$ cat src/rtl/rns_pkg.sv
// Shared constants, state encoding and constant-multiply helpers for the
// {3,5,7} residue-to-binary converter.
package rns_pkg;

  localparam int RES_W = 3;
  localparam int BIN_W = 7;

  localparam logic [RES_W-1:0] M3      = 3'd3;
  localparam logic [RES_W-1:0] M5      = 3'd5;
  localparam logic [RES_W-1:0] M7      = 3'd7;
  localparam logic [RES_W-1:0] INV3_M5 = 3'd2;
  localparam logic [RES_W-1:0] INV5_M7 = 3'd3;
  localparam logic [BIN_W-1:0] M35     = 7'd15;

  typedef enum logic [2:0] {
    S_IDLE    = 3'd0,
    S_CALC_A2 = 3'd1,
    S_CALC_A3 = 3'd2,
    S_SUM     = 3'd3,
    S_HOLD    = 3'd4
  } state_t;

  // Constant product built from shifted copies of x, one per set bit of k.
  function automatic logic [BIN_W-1:0] shift_add(input logic [BIN_W-1:0] x,
                                                 input logic [BIN_W-1:0] k);
    logic [BIN_W-1:0] acc;
    acc = '0;
    for (int i = 0; i < BIN_W; i++) begin
      if (k[i]) acc = acc + (x << i);
    end
    return acc;
  endfunction

  // x*k mod m. For digit-range x and the small constants used here the
  // product stays below 2m, so a single compare-subtract suffices.
  function automatic logic [RES_W-1:0] mul_mod(input logic [RES_W-1:0] x,
                                               input logic [RES_W-1:0] k,
                                               input logic [RES_W-1:0] m);
    logic [BIN_W-1:0] p;
    p = shift_add(BIN_W'(x), BIN_W'(k));
    if (p >= BIN_W'(m)) p = p - BIN_W'(m);
    return RES_W'(p);
  endfunction

endpackage

$ cat src/rtl/mod_sub_reduce.sv
// (a - b) mod m for operands already below m: subtract, add m back on borrow.
module mod_sub_reduce
  import rns_pkg::*;
(
  input  logic [RES_W-1:0] a,
  input  logic [RES_W-1:0] b,
  input  logic [RES_W-1:0] m,
  output logic [RES_W-1:0] y
);

  logic [RES_W:0] diff;

  assign diff = {1'b0, a} - {1'b0, b};
  assign y    = diff[RES_W] ? RES_W'(diff[RES_W-1:0] + m) : diff[RES_W-1:0];

endmodule

$ cat src/rtl/rns_357_to_binary.sv
// Sequential mixed-radix reverse converter for residues (r3, r5, r7) -> X in 0..104.
// state     | meaning
// S_IDLE    | in_ready high, waiting for a residue triple
// S_CALC_A2 | registering digit a2
// S_CALC_A3 | registering digit a3
// S_SUM     | registering X / err, raising out_valid
// S_HOLD    | result held until out_ready
module rns_357_to_binary
  import rns_pkg::*;
(
  input  logic             clk,
  input  logic             rst_n,
  input  logic             in_valid,
  output logic             in_ready,
  input  logic [RES_W-1:0] in_r3,
  input  logic [RES_W-1:0] in_r5,
  input  logic [RES_W-1:0] in_r7,
  output logic             out_valid,
  input  logic             out_ready,
  output logic [BIN_W-1:0] out_data,
  output logic             out_err
);

  state_t           state;
  logic [1:0]       a1_q;
  logic [RES_W-1:0] r5_q;
  logic [RES_W-1:0] r7_q;
  logic             err_q;
  logic [RES_W-1:0] a2_q;
  logic [RES_W-1:0] a3_q;

  logic [RES_W-1:0] d5;
  logic [RES_W-1:0] a2_next;
  logic [RES_W-1:0] t7;
  logic [RES_W-1:0] p7;
  logic [RES_W-1:0] a3_next;
  logic [BIN_W-1:0] sum;
  logic             in_err;

  assign in_err = (in_r3 >= M3) | (in_r5 >= M5) | (in_r7 >= M7);

  mod_sub_reduce u_sub_a2 (
    .a (r5_q),
    .b ({1'b0, a1_q}),
    .m (M5),
    .y (d5)
  );

  assign a2_next = mul_mod(d5, INV3_M5, M5);

  // a3 = (r7 - a1 - 3*a2) mod 7, as two chained modular subtractions.
  mod_sub_reduce u_sub_a3_r (
    .a (r7_q),
    .b ({1'b0, a1_q}),
    .m (M7),
    .y (t7)
  );

  assign p7 = mul_mod(a2_q, INV5_M7, M7);

  mod_sub_reduce u_sub_a3_p (
    .a (t7),
    .b (p7),
    .m (M7),
    .y (a3_next)
  );

  assign sum = BIN_W'(a1_q)
             + shift_add(BIN_W'(a2_q), BIN_W'(M3))
             + shift_add(BIN_W'(a3_q), M35);

  always_ff @(posedge clk or negedge rst_n) begin
    if (!rst_n) begin
      state     <= S_IDLE;
      in_ready  <= 1'b1;
      out_valid <= 1'b0;
      out_data  <= '0;
      out_err   <= 1'b0;
      a1_q      <= '0;
      r5_q      <= '0;
      r7_q      <= '0;
      err_q     <= 1'b0;
      a2_q      <= '0;
      a3_q      <= '0;
    end else begin
      case (state)
        S_IDLE: begin
          if (in_valid) begin
            a1_q     <= in_r3[1:0];
            r5_q     <= in_r5;
            r7_q     <= in_r7;
            err_q    <= in_err;
            in_ready <= 1'b0;
            state    <= S_CALC_A2;
          end
        end
        S_CALC_A2: begin
          a2_q  <= a2_next;
          state <= S_CALC_A3;
        end
        S_CALC_A3: begin
          a3_q  <= a3_next;
          state <= S_SUM;
        end
        S_SUM: begin
          out_data  <= err_q ? '0 : sum;
          out_err   <= err_q;
          out_valid <= 1'b1;
          state     <= S_HOLD;
        end
        S_HOLD: begin
          if (out_ready) begin
            out_valid <= 1'b0;
            in_ready  <= 1'b1;
            state     <= S_IDLE;
          end
        end
        default: begin
          out_valid <= 1'b0;
          in_ready  <= 1'b1;
          state     <= S_IDLE;
        end
      endcase
    end
  end

endmodule

$ cat config.mk
export PLATFORM = asap7
export DESIGN_NAME = rns_357_to_binary
export DESIGN_NICKNAME = d
export VERILOG_FILES = /design/src/rtl/rns_pkg.sv /design/src/rtl/mod_sub_reduce.sv /design/src/rtl/rns_357_to_binary.sv
export SDC_FILE = /design/constraint.sdc
export NUM_CORES = 1
export LEC_CHECK = 0
export ABC_AREA = 1
export BUFFER_PORTS_ARGS = -buffer_cell BUFx4_ASAP7_75t_R
export CELL_PAD_IN_SITES_DETAIL_PLACEMENT = 2
export CELL_PAD_IN_SITES_GLOBAL_PLACEMENT = 2
export CORE_MARGIN = 1
export CORE_UTILIZATION = 30
export CORNER = TC
export DETAILED_ROUTE_END_ITERATION = 8
export GPL_TIMING_DRIVEN = 0
export PLACE_DENSITY = 0.67
export SLEW_MARGIN = 20
export SYNTH_ARGS = -nofsm -noshare
export SYNTH_HDL_FRONTEND = slang
export SYNTH_SLANG_ARGS = --single-unit
export TNS_END_PERCENT = 20
$ cat constraint.sdc
# times in ps, capacitances in fF
create_clock -name clk -period 826 [get_ports clk]
set_input_delay 41.3 -clock clk [delete_from_list [all_inputs] [get_ports clk]]
set_output_delay 41.3 -clock clk [all_outputs]
set_load 10 [all_outputs]
==> results.sh, run 1 <==
export IMPL_yosys_area_top_type_share_pct=36.09
export IMPL_grt_first_pass_wirelength_um=907
export IMPL_synth_top_cell_by_area="DFFASRHQNx1_ASAP7_75t_R"
export IMPL_finalHoldViolCount=0
export IMPL_grt_most_used_layer="M3"
export IMPL_num_rows=36
export IMPL_io_pins=23
export IMPL_diodes=0
export IMPL_tightestPinTransition_ps=107.6
export IMPL_ys_ff_latch=28
export IMPL_synth_avg_cell_area_sq_um=0.1343
export IMPL_final_setup_viols=0
export IMPL_grt_use_m2_pct=10.49
export IMPL_synth_ff_type="DFFASRHQNx1_ASAP7_75t_R"
export IMPL_groute_layer_m3_usage_pct=11.09
export IMPL_yosysSeqAreaShare_pct=36.09
export IMPL_clk_latency_ps=55
export IMPL_fin_tns_setup_ps=0
export IMPL_worstSetupPathType="reg2reg"
export IMPL_layout_nets=301
export IMPL_height_of_the_die_um=11.90
export IMPL_crit_path_setup_slack_layout_ps=308.0
export IMPL_timing_clock_skew_ps=7.104
export IMPL_postCtsResizedCells=0
export IMPL_maxCapViolations=0
export IMPL_rsz_0062_raised_after_global_routing="false"
export IMPL_cts_root_buf="BUFx2_ASAP7_75t_R"
export IMPL_place_congestion=0.5255
export IMPL_drc_errors=0
export IMPL_grt_use_total_pct=4.979
export IMPL_outcome="finished clean"
export IMPL_drive_gt1_share_pct=26.18
export IMPL_cts_root_to_sink_buffers=2
export IMPL_synth_warnings=1
export IMPL_layout_common_cells="41 x INVx1_ASAP7_75t_R, 28 x DFFASRHQNx1_ASAP7_75t_R, 28 x TIEHIx1_ASAP7_75t_R"
export IMPL_floorplan_die_area_sq_um=141.6
export IMPL_post_route_period_util_pct=62.72
export IMPL_die_w_um=11.90
export IMPL_dpl_hpwl_um=428.9
export IMPL_route_final_wire_length_um=508
export IMPL_tritoncts="built"
export IMPL_max_freq_mhz=1930
export IMPL_slew_viol_final=0
export IMPL_hold_slack_ps=0.07055
export IMPL_final_non_filler_cell_total=347
export IMPL_grt_max_degree=29
export IMPL_path_clk_slew_ps=49
export IMPL_placement_stage_worst_setup_slack_ps=305.7
export IMPL_start_util_pct=30.78
export IMPL_route_detailed_vias_per_inst=5.331
export IMPL_antenna_violating_nets_post_route=0
export IMPL_clock_tree_htree_level_count=1
export IMPL_floorplan_core_area_sq_um=95.53
export IMPL_io_buffers=22
export IMPL_first_global_vias=2036
export IMPL_worst_ep_required_time_ps=867
export IMPL_endpoint_kind="flop"
export IMPL_yosysUniqueCellTypes=30
export IMPL_grt_ovfl_total=0
export IMPL_crit_path_max_fanout=5
export IMPL_final_critical_delay_including_setup_and_external_delays_ps=518.0
export IMPL_syn2layout_area_growth_pct=20.53
export IMPL_hold_class="in2async"
export IMPL_final_common_cell="INVx1_ASAP7_75t_R"
export IMPL_maxSlewHeadroom_pct=66.36
export IMPL_cts_buffers_inserted=3
export IMPL_first_pass_iters=2
export IMPL_cell_area_synth_sq_um=29.41
export IMPL_routedWlPerCell_um=1.464
export IMPL_netlist_top_cells_area="DFFASRHQNx1_ASAP7_75t_R 36%, FAx1_ASAP7_75t_R 8.3%, NOR2x1_ASAP7_75t_R 7.7%"
export IMPL_use_m4_pct=1.475
export IMPL_drt_initial_drc_count=60
export IMPL_synthesis_instances=219
export IMPL_detailroute_via_count=1850
export IMPL_critPathArrivalTime_ps=559
export IMPL_crit_path_start_kind="flop"
export IMPL_placed_cells=340
export IMPL_cts_sink_count=28
export IMPL_ys_async_sr_fraction_pct=100.0
export IMPL_setup_reg_to_reg_worst_slack_ps=308
==> worst max-delay path, cell delays in order, from the launching register on <==
cell and delay, ps:
DFFASRHQNx1_ASAP7_75t_R 89, INVx1_ASAP7_75t_R 35, NAND2x1_ASAP7_75t_R 24, FAx1_ASAP7_75t_R 94
INVx1_ASAP7_75t_R 41, NAND3x1_ASAP7_75t_R 20, AOI21x1_ASAP7_75t_R 19, INVx1_ASAP7_75t_R 10
AO21x1_ASAP7_75t_R 25, FAx1_ASAP7_75t_R 32, INVx1_ASAP7_75t_R 21, FAx1_ASAP7_75t_R 35
INVx1_ASAP7_75t_R 20, OAI21x1_ASAP7_75t_R 12, NAND2x1_ASAP7_75t_R 12, AOI21x1_ASAP7_75t_R 12
==> metrics by stage <==
stage          util [%]  area [sq um]
2_1_floorplan         -         30.59
3_3_place_gp      36.57         34.93
3_5_place_dp      36.57         34.93
4_1_cts           36.95         35.30
5_1_grt           37.10         35.44
6_report          37.10         35.44
==> per-layer routing <==
metal	routed length (um)	up-vias
M6	0	0
M4	29	10
M7	0	-
M5	8	0
M3	272	46
M1	-	735
M2	197	1059
==> cells by family after synthesis <==
| family | count (synthesis) | synth area share, % |
|---|---|---|
| compound gates | 54 | 19.58 |
| xor+xnor | 12 | 6.644 |
| fa+ha+maj | 12 | 8.329 |
| buf+inv | 49 | 8.924 |
| flops | 28 | 36.09 |
| other cells | 1 | 0.1487 |
| simple gates | 63 | 20.28 |
==> synthesized netlist by cell type, types with 3 or more instances <==
cell type and number:
INVx1_ASAP7_75t_R 41, DFFASRHQNx1_ASAP7_75t_R 28, NOR2x1_ASAP7_75t_R 26, AO21x1_ASAP7_75t_R 19
OAI21x1_ASAP7_75t_R 13, FAx1_ASAP7_75t_R 12, NAND2x1_ASAP7_75t_R 12, AND2x2_ASAP7_75t_R 9
OA21x2_ASAP7_75t_R 9, XNOR2x2_ASAP7_75t_R 7, AOI21x1_ASAP7_75t_R 6, AND3x1_ASAP7_75t_R 5
AO22x1_ASAP7_75t_R 4, BUFx6f_ASAP7_75t_R 3, XOR2x2_ASAP7_75t_R 3
==> sequential cells by signal, summed over array words and instances, names as in the netlist <==
register	flops
out_data	7
a2_q	3
a3_q	3
r5_q	3
r7_q	3
state	3
a1_q	2
err_q	1
in_ready	1
out_err	1
out_valid	1
==> repair_timing <==
action	in CTS	in global routing
endpoints found under the setup margin	0	0
setup buffers	0	0
hold buffers	1	2
endpoints found under the hold margin	27	2
==> worst paths after layout <==
path / start / cells after the start / to
worst max-delay path: a1_q[0] / 15 / a3_q[1]
min in group clk: in_r7[0] / 2 / r7_q[0]
worst min register to register: out_data[0] / 1 / out_data[0]
worst max register to register: a1_q[0] / 15 / a3_q[1]
max in group asynchronous: rst_n / 2 / in_ready
worst min-delay path: rst_n / 2 / a3_q[2]
==> area by class of cell <==
| type | instances | area [sq um] |
|---|---|---|
| Clock buffer | 3 | 0.2187 |
| Sequential cell | 28 | 10.61 |
| Tie cell | 28 | 1.225 |
| Clock inverter | 1 | 0.07290 |
| Fill cell | 598 | 60.08 |
| Buffer | 5 | 0.6415 |
| Tap cell | 72 | 2.100 |
| Multi-Input combinational cell | 141 | 16.13 |
| Timing Repair Buffer | 25 | 2.464 |
| Inverter | 44 | 1.983 |
Power of run 1 is left out: the tool's default activity adds up to more than one toggle a clock period on the data nets, which glitch-free logic cannot reach.
==> run 2: changes to the inputs <==
--- a/config.mk
+++ b/config.mk
@@ -5,7 +5,7 @@
 export SDC_FILE = /design/constraint.sdc
 export NUM_CORES = 1
 export LEC_CHECK = 0
-export ABC_AREA = 1
+export ABC_AREA = 0
 export BUFFER_PORTS_ARGS = -buffer_cell BUFx4_ASAP7_75t_R
 export CELL_PAD_IN_SITES_DETAIL_PLACEMENT = 2
 export CELL_PAD_IN_SITES_GLOBAL_PLACEMENT = 2
@@ -14,7 +14,7 @@
 export CORNER = TC
 export DETAILED_ROUTE_END_ITERATION = 8
 export GPL_TIMING_DRIVEN = 0
-export PLACE_DENSITY = 0.67
+export PLACE_DENSITY = 0.69
 export SLEW_MARGIN = 20
 export SYNTH_ARGS = -nofsm -noshare
 export SYNTH_HDL_FRONTEND = slang
==> constraint.sdc (replaced) <==
# times in ps, capacitances in fF
create_clock -name clk -period 440 [get_ports clk]
set_input_delay 22 -clock clk [delete_from_list [all_inputs] [get_ports clk]]
set_output_delay 22 -clock clk [all_outputs]
set_load 10 [all_outputs]
==> results.sh, run 2 <==
export IMPL_yosysUniqueCellTypes=31
export IMPL_grt_use_total_pct=5.356
export IMPL_route_final_wire_length_um=585
export IMPL_routedLengthm2_um=212
export IMPL_drt_initial_drc_count=34
export IMPL_syn2layout_area_growth_pct=25.63
export IMPL_route_detailed_vias_per_inst=5.591
export IMPL_seq_area_sq_um=10.61
export IMPL_crit_path_start_kind="flop"
export IMPL_clock_tree_htree_level_count=1
export IMPL_crit_path_max_fanout=4
export IMPL_layout_filler_cells=596
export IMPL_largest_register_ffs=7
export IMPL_first_global_vias=2057
export IMPL_finalInstanceArea_sq_um=36.45
export IMPL_detailroute_via_count=1996
export IMPL_ys_async_sr_fraction_pct=100.0
export IMPL_synth_top_cell_by_area="DFFASRHQNx1_ASAP7_75t_R"
export IMPL_worstSetupPathType="reg2reg"
export IMPL_routedWlPerCell_um=1.639
export IMPL_endpoint_kind="flop"
export IMPL_cts_root_to_sink_buffers=2
export IMPL_grt_max_degree=29
export IMPL_height_of_the_die_um=11.83
export IMPL_layout_common_cells="35 x INVx1_ASAP7_75t_R, 28 x DFFASRHQNx1_ASAP7_75t_R, 28 x TIEHIx1_ASAP7_75t_R"
export IMPL_tightestPinTransition_ps=145.9
export IMPL_final_common_cell="INVx1_ASAP7_75t_R"
export IMPL_hold_class="in2reg"
export IMPL_timing_clock_skew_ps=5.444
export IMPL_synth_commonest_cells="36 x INVx1_ASAP7_75t_R, 28 x DFFASRHQNx1_ASAP7_75t_R, 17 x AO21x1_ASAP7_75t_R, 12 x FAx1_ASAP7_75t_R, 12 x NAND2x1_ASAP7_75t_R"
export IMPL_dpl_hpwl_um=461.2
export IMPL_max_freq_mhz=2322
export IMPL_final_non_filler_cell_total=357
export IMPL_slew_viol_final=0
export IMPL_cts_root_buf="BUFx2_ASAP7_75t_R"
export IMPL_finalHoldViolCount=0
export IMPL_fin_tns_setup_ps=0
export IMPL_final_critical_delay_including_setup_and_external_delays_ps=430.6
export IMPL_final_setup_viols=0
export IMPL_clk_latency_ps=54
export IMPL_synth_ff_type="DFFASRHQNx1_ASAP7_75t_R"
export IMPL_synthesis_instances=212
export IMPL_antenna_violating_nets_post_route=0
export IMPL_floorplan_die_area_sq_um=140.0
export IMPL_io_pins=23
export IMPL_grt_first_pass_wirelength_um=957
export IMPL_m3WireLength_um=335
export IMPL_synth_warnings=1
export IMPL_die_w_um=11.83
export IMPL_diodes=0
export IMPL_outcome="finished clean"
export IMPL_placed_cells=333
export IMPL_worst_ep_required_time_ps=482
export IMPL_placed_cell_area_sq_um=34.54
export IMPL_drive_gt1_share_pct=35.79
export IMPL_top_register="out_data"
export IMPL_utilization_pct=38.37
export IMPL_m4RoutedLength_um=27
export IMPL_netlist_top_cells_area="DFFASRHQNx1_ASAP7_75t_R 37%, FAx1_ASAP7_75t_R 8.4%, XNOR2x2_ASAP7_75t_R 5.5%"
export IMPL_tritoncts="built"
export IMPL_yosysMostFrequentCell="INVx1_ASAP7_75t_R"
export IMPL_layout_nets=311
export IMPL_cts_sink_count=28
export IMPL_synth_avg_cell_area_sq_um=0.1369
export IMPL_maxSlewHeadroom_pct=54.39
export IMPL_maxCapViolations=0
export IMPL_num_rows=36
export IMPL_cell_area_synth_sq_um=29.01
export IMPL_yosys_area_top_type_share_pct=36.58
export IMPL_floorplan_core_area_sq_um=95.00
export IMPL_grt_ovfl_total=0
export IMPL_place_congestion=0.5136
export IMPL_critPathArrivalTime_ps=472
export IMPL_rsz_0062_raised_after_global_routing="true"
export IMPL_drc_errors=0
export IMPL_yosysSeqAreaShare_pct=36.58
export IMPL_path_clk_slew_ps=51
export IMPL_io_buffers=22
export IMPL_maxUsedRoutingLayer="M5"
export IMPL_multiInputGateArea_sq_um=16.21
export IMPL_ys_ff_latch=28
export IMPL_cts_buffers_inserted=3
export IMPL_first_pass_iters=3
export IMPL_post_route_period_util_pct=97.86
export IMPL_start_util_pct=30.54
==> run 2: changes by cell type after synthesis, moves of 3 or more <==
cell and change:
OR3x1_ASAP7_75t_R +8, XNOR2x2_ASAP7_75t_R +3, OAI21x1_ASAP7_75t_R -8, INVx1_ASAP7_75t_R -5, NOR2x1_ASAP7_75t_R -17, OA211x2_ASAP7_75t_R +7
BUFx2_ASAP7_75t_R +5
==> run 2: routing by layer <==
| metal | track usage [%] | vias up |
|---|---|---|
| M1 | - | 792 |
| M2 | 10.65 | 1150 |
| M3 | 12.65 | 47 |
| M4 | 1.076 | 7 |
| M5 | 1.325 | 0 |
| M6 | 0 | 0 |
| M7 | 0 | - |
==> run 2: worst paths after layout <==
path,start,endpoint,slack [ps],cells past startpoint
min in group asynchronous,rst_n,r5_q[2],16,3
setup reg to reg,a3_q[1],out_data[6],9,12
setup / recovery,a3_q[1],out_data[6],9,12
max in group asynchronous,rst_n,in_ready,364,3
hold / removal,in_r3[1],a1_q[1],4,3
hold reg to reg,out_data[0],out_data[0],56,1
==> run 2: cell families after synthesis <==
family	share of synthesized area, %
and+or+nand+nor	18.69
AOI/OAI and AO/OA	21.11
buffers and inverters	7.387
DFF	36.58
xor gates and xnor gates	7.186
adders and majority gates	8.894
other	0.1508
==> run 2: repair_timing <==
item                                    4_1_cts  5_1_grt
hold buffers                                  7        3
setup buffers                                 6        4
pin swaps                                     1       11
endpoints found under the hold margin        33        3
resized for setup                             1        0
endpoints found under the setup margin        6        6
==> run 2: final cells by class <==
type,count,share of cell area [%]
multi-input combinational,140,44.48
sequential,28,29.12
timing repair buffer,42,10.56
tap,72,5.760
inverter,37,4.520
tie,28,3.360
buffer,6,1.400
clock buffer,3,0.6000
clock inverter,1,0.2000
==> run 2: metrics by stage <==
stage | hold WS (ps) | worst slack, ps
floorplan | -4.668 | 4.022
global placement | 38.44 | -24.24
detailed placement | 38.94 | -26.03
CTS | 0.08571 | -2.696
global route | 1.025 | -15.36
finish | 3.566 | 9.412
==> run 2: critical path, stage by stage (launching register included) <==
cell and delay, ps:
DFFASRHQNx1_ASAP7_75t_R 80, BUFx3_ASAP7_75t_R 28, INVx1_ASAP7_75t_R 22, FAx1_ASAP7_75t_R 24, INVx1_ASAP7_75t_R 19, FAx1_ASAP7_75t_R 48, INVx1_ASAP7_75t_R 19, NAND2x1_ASAP7_75t_R 22
FAx1_ASAP7_75t_R 34, OA211x2_ASAP7_75t_R 40, AO221x2_ASAP7_75t_R 40, NAND3x1_ASAP7_75t_R 13, AO32x1_ASAP7_75t_R 26
Power of run 2 is left out for the same reason.
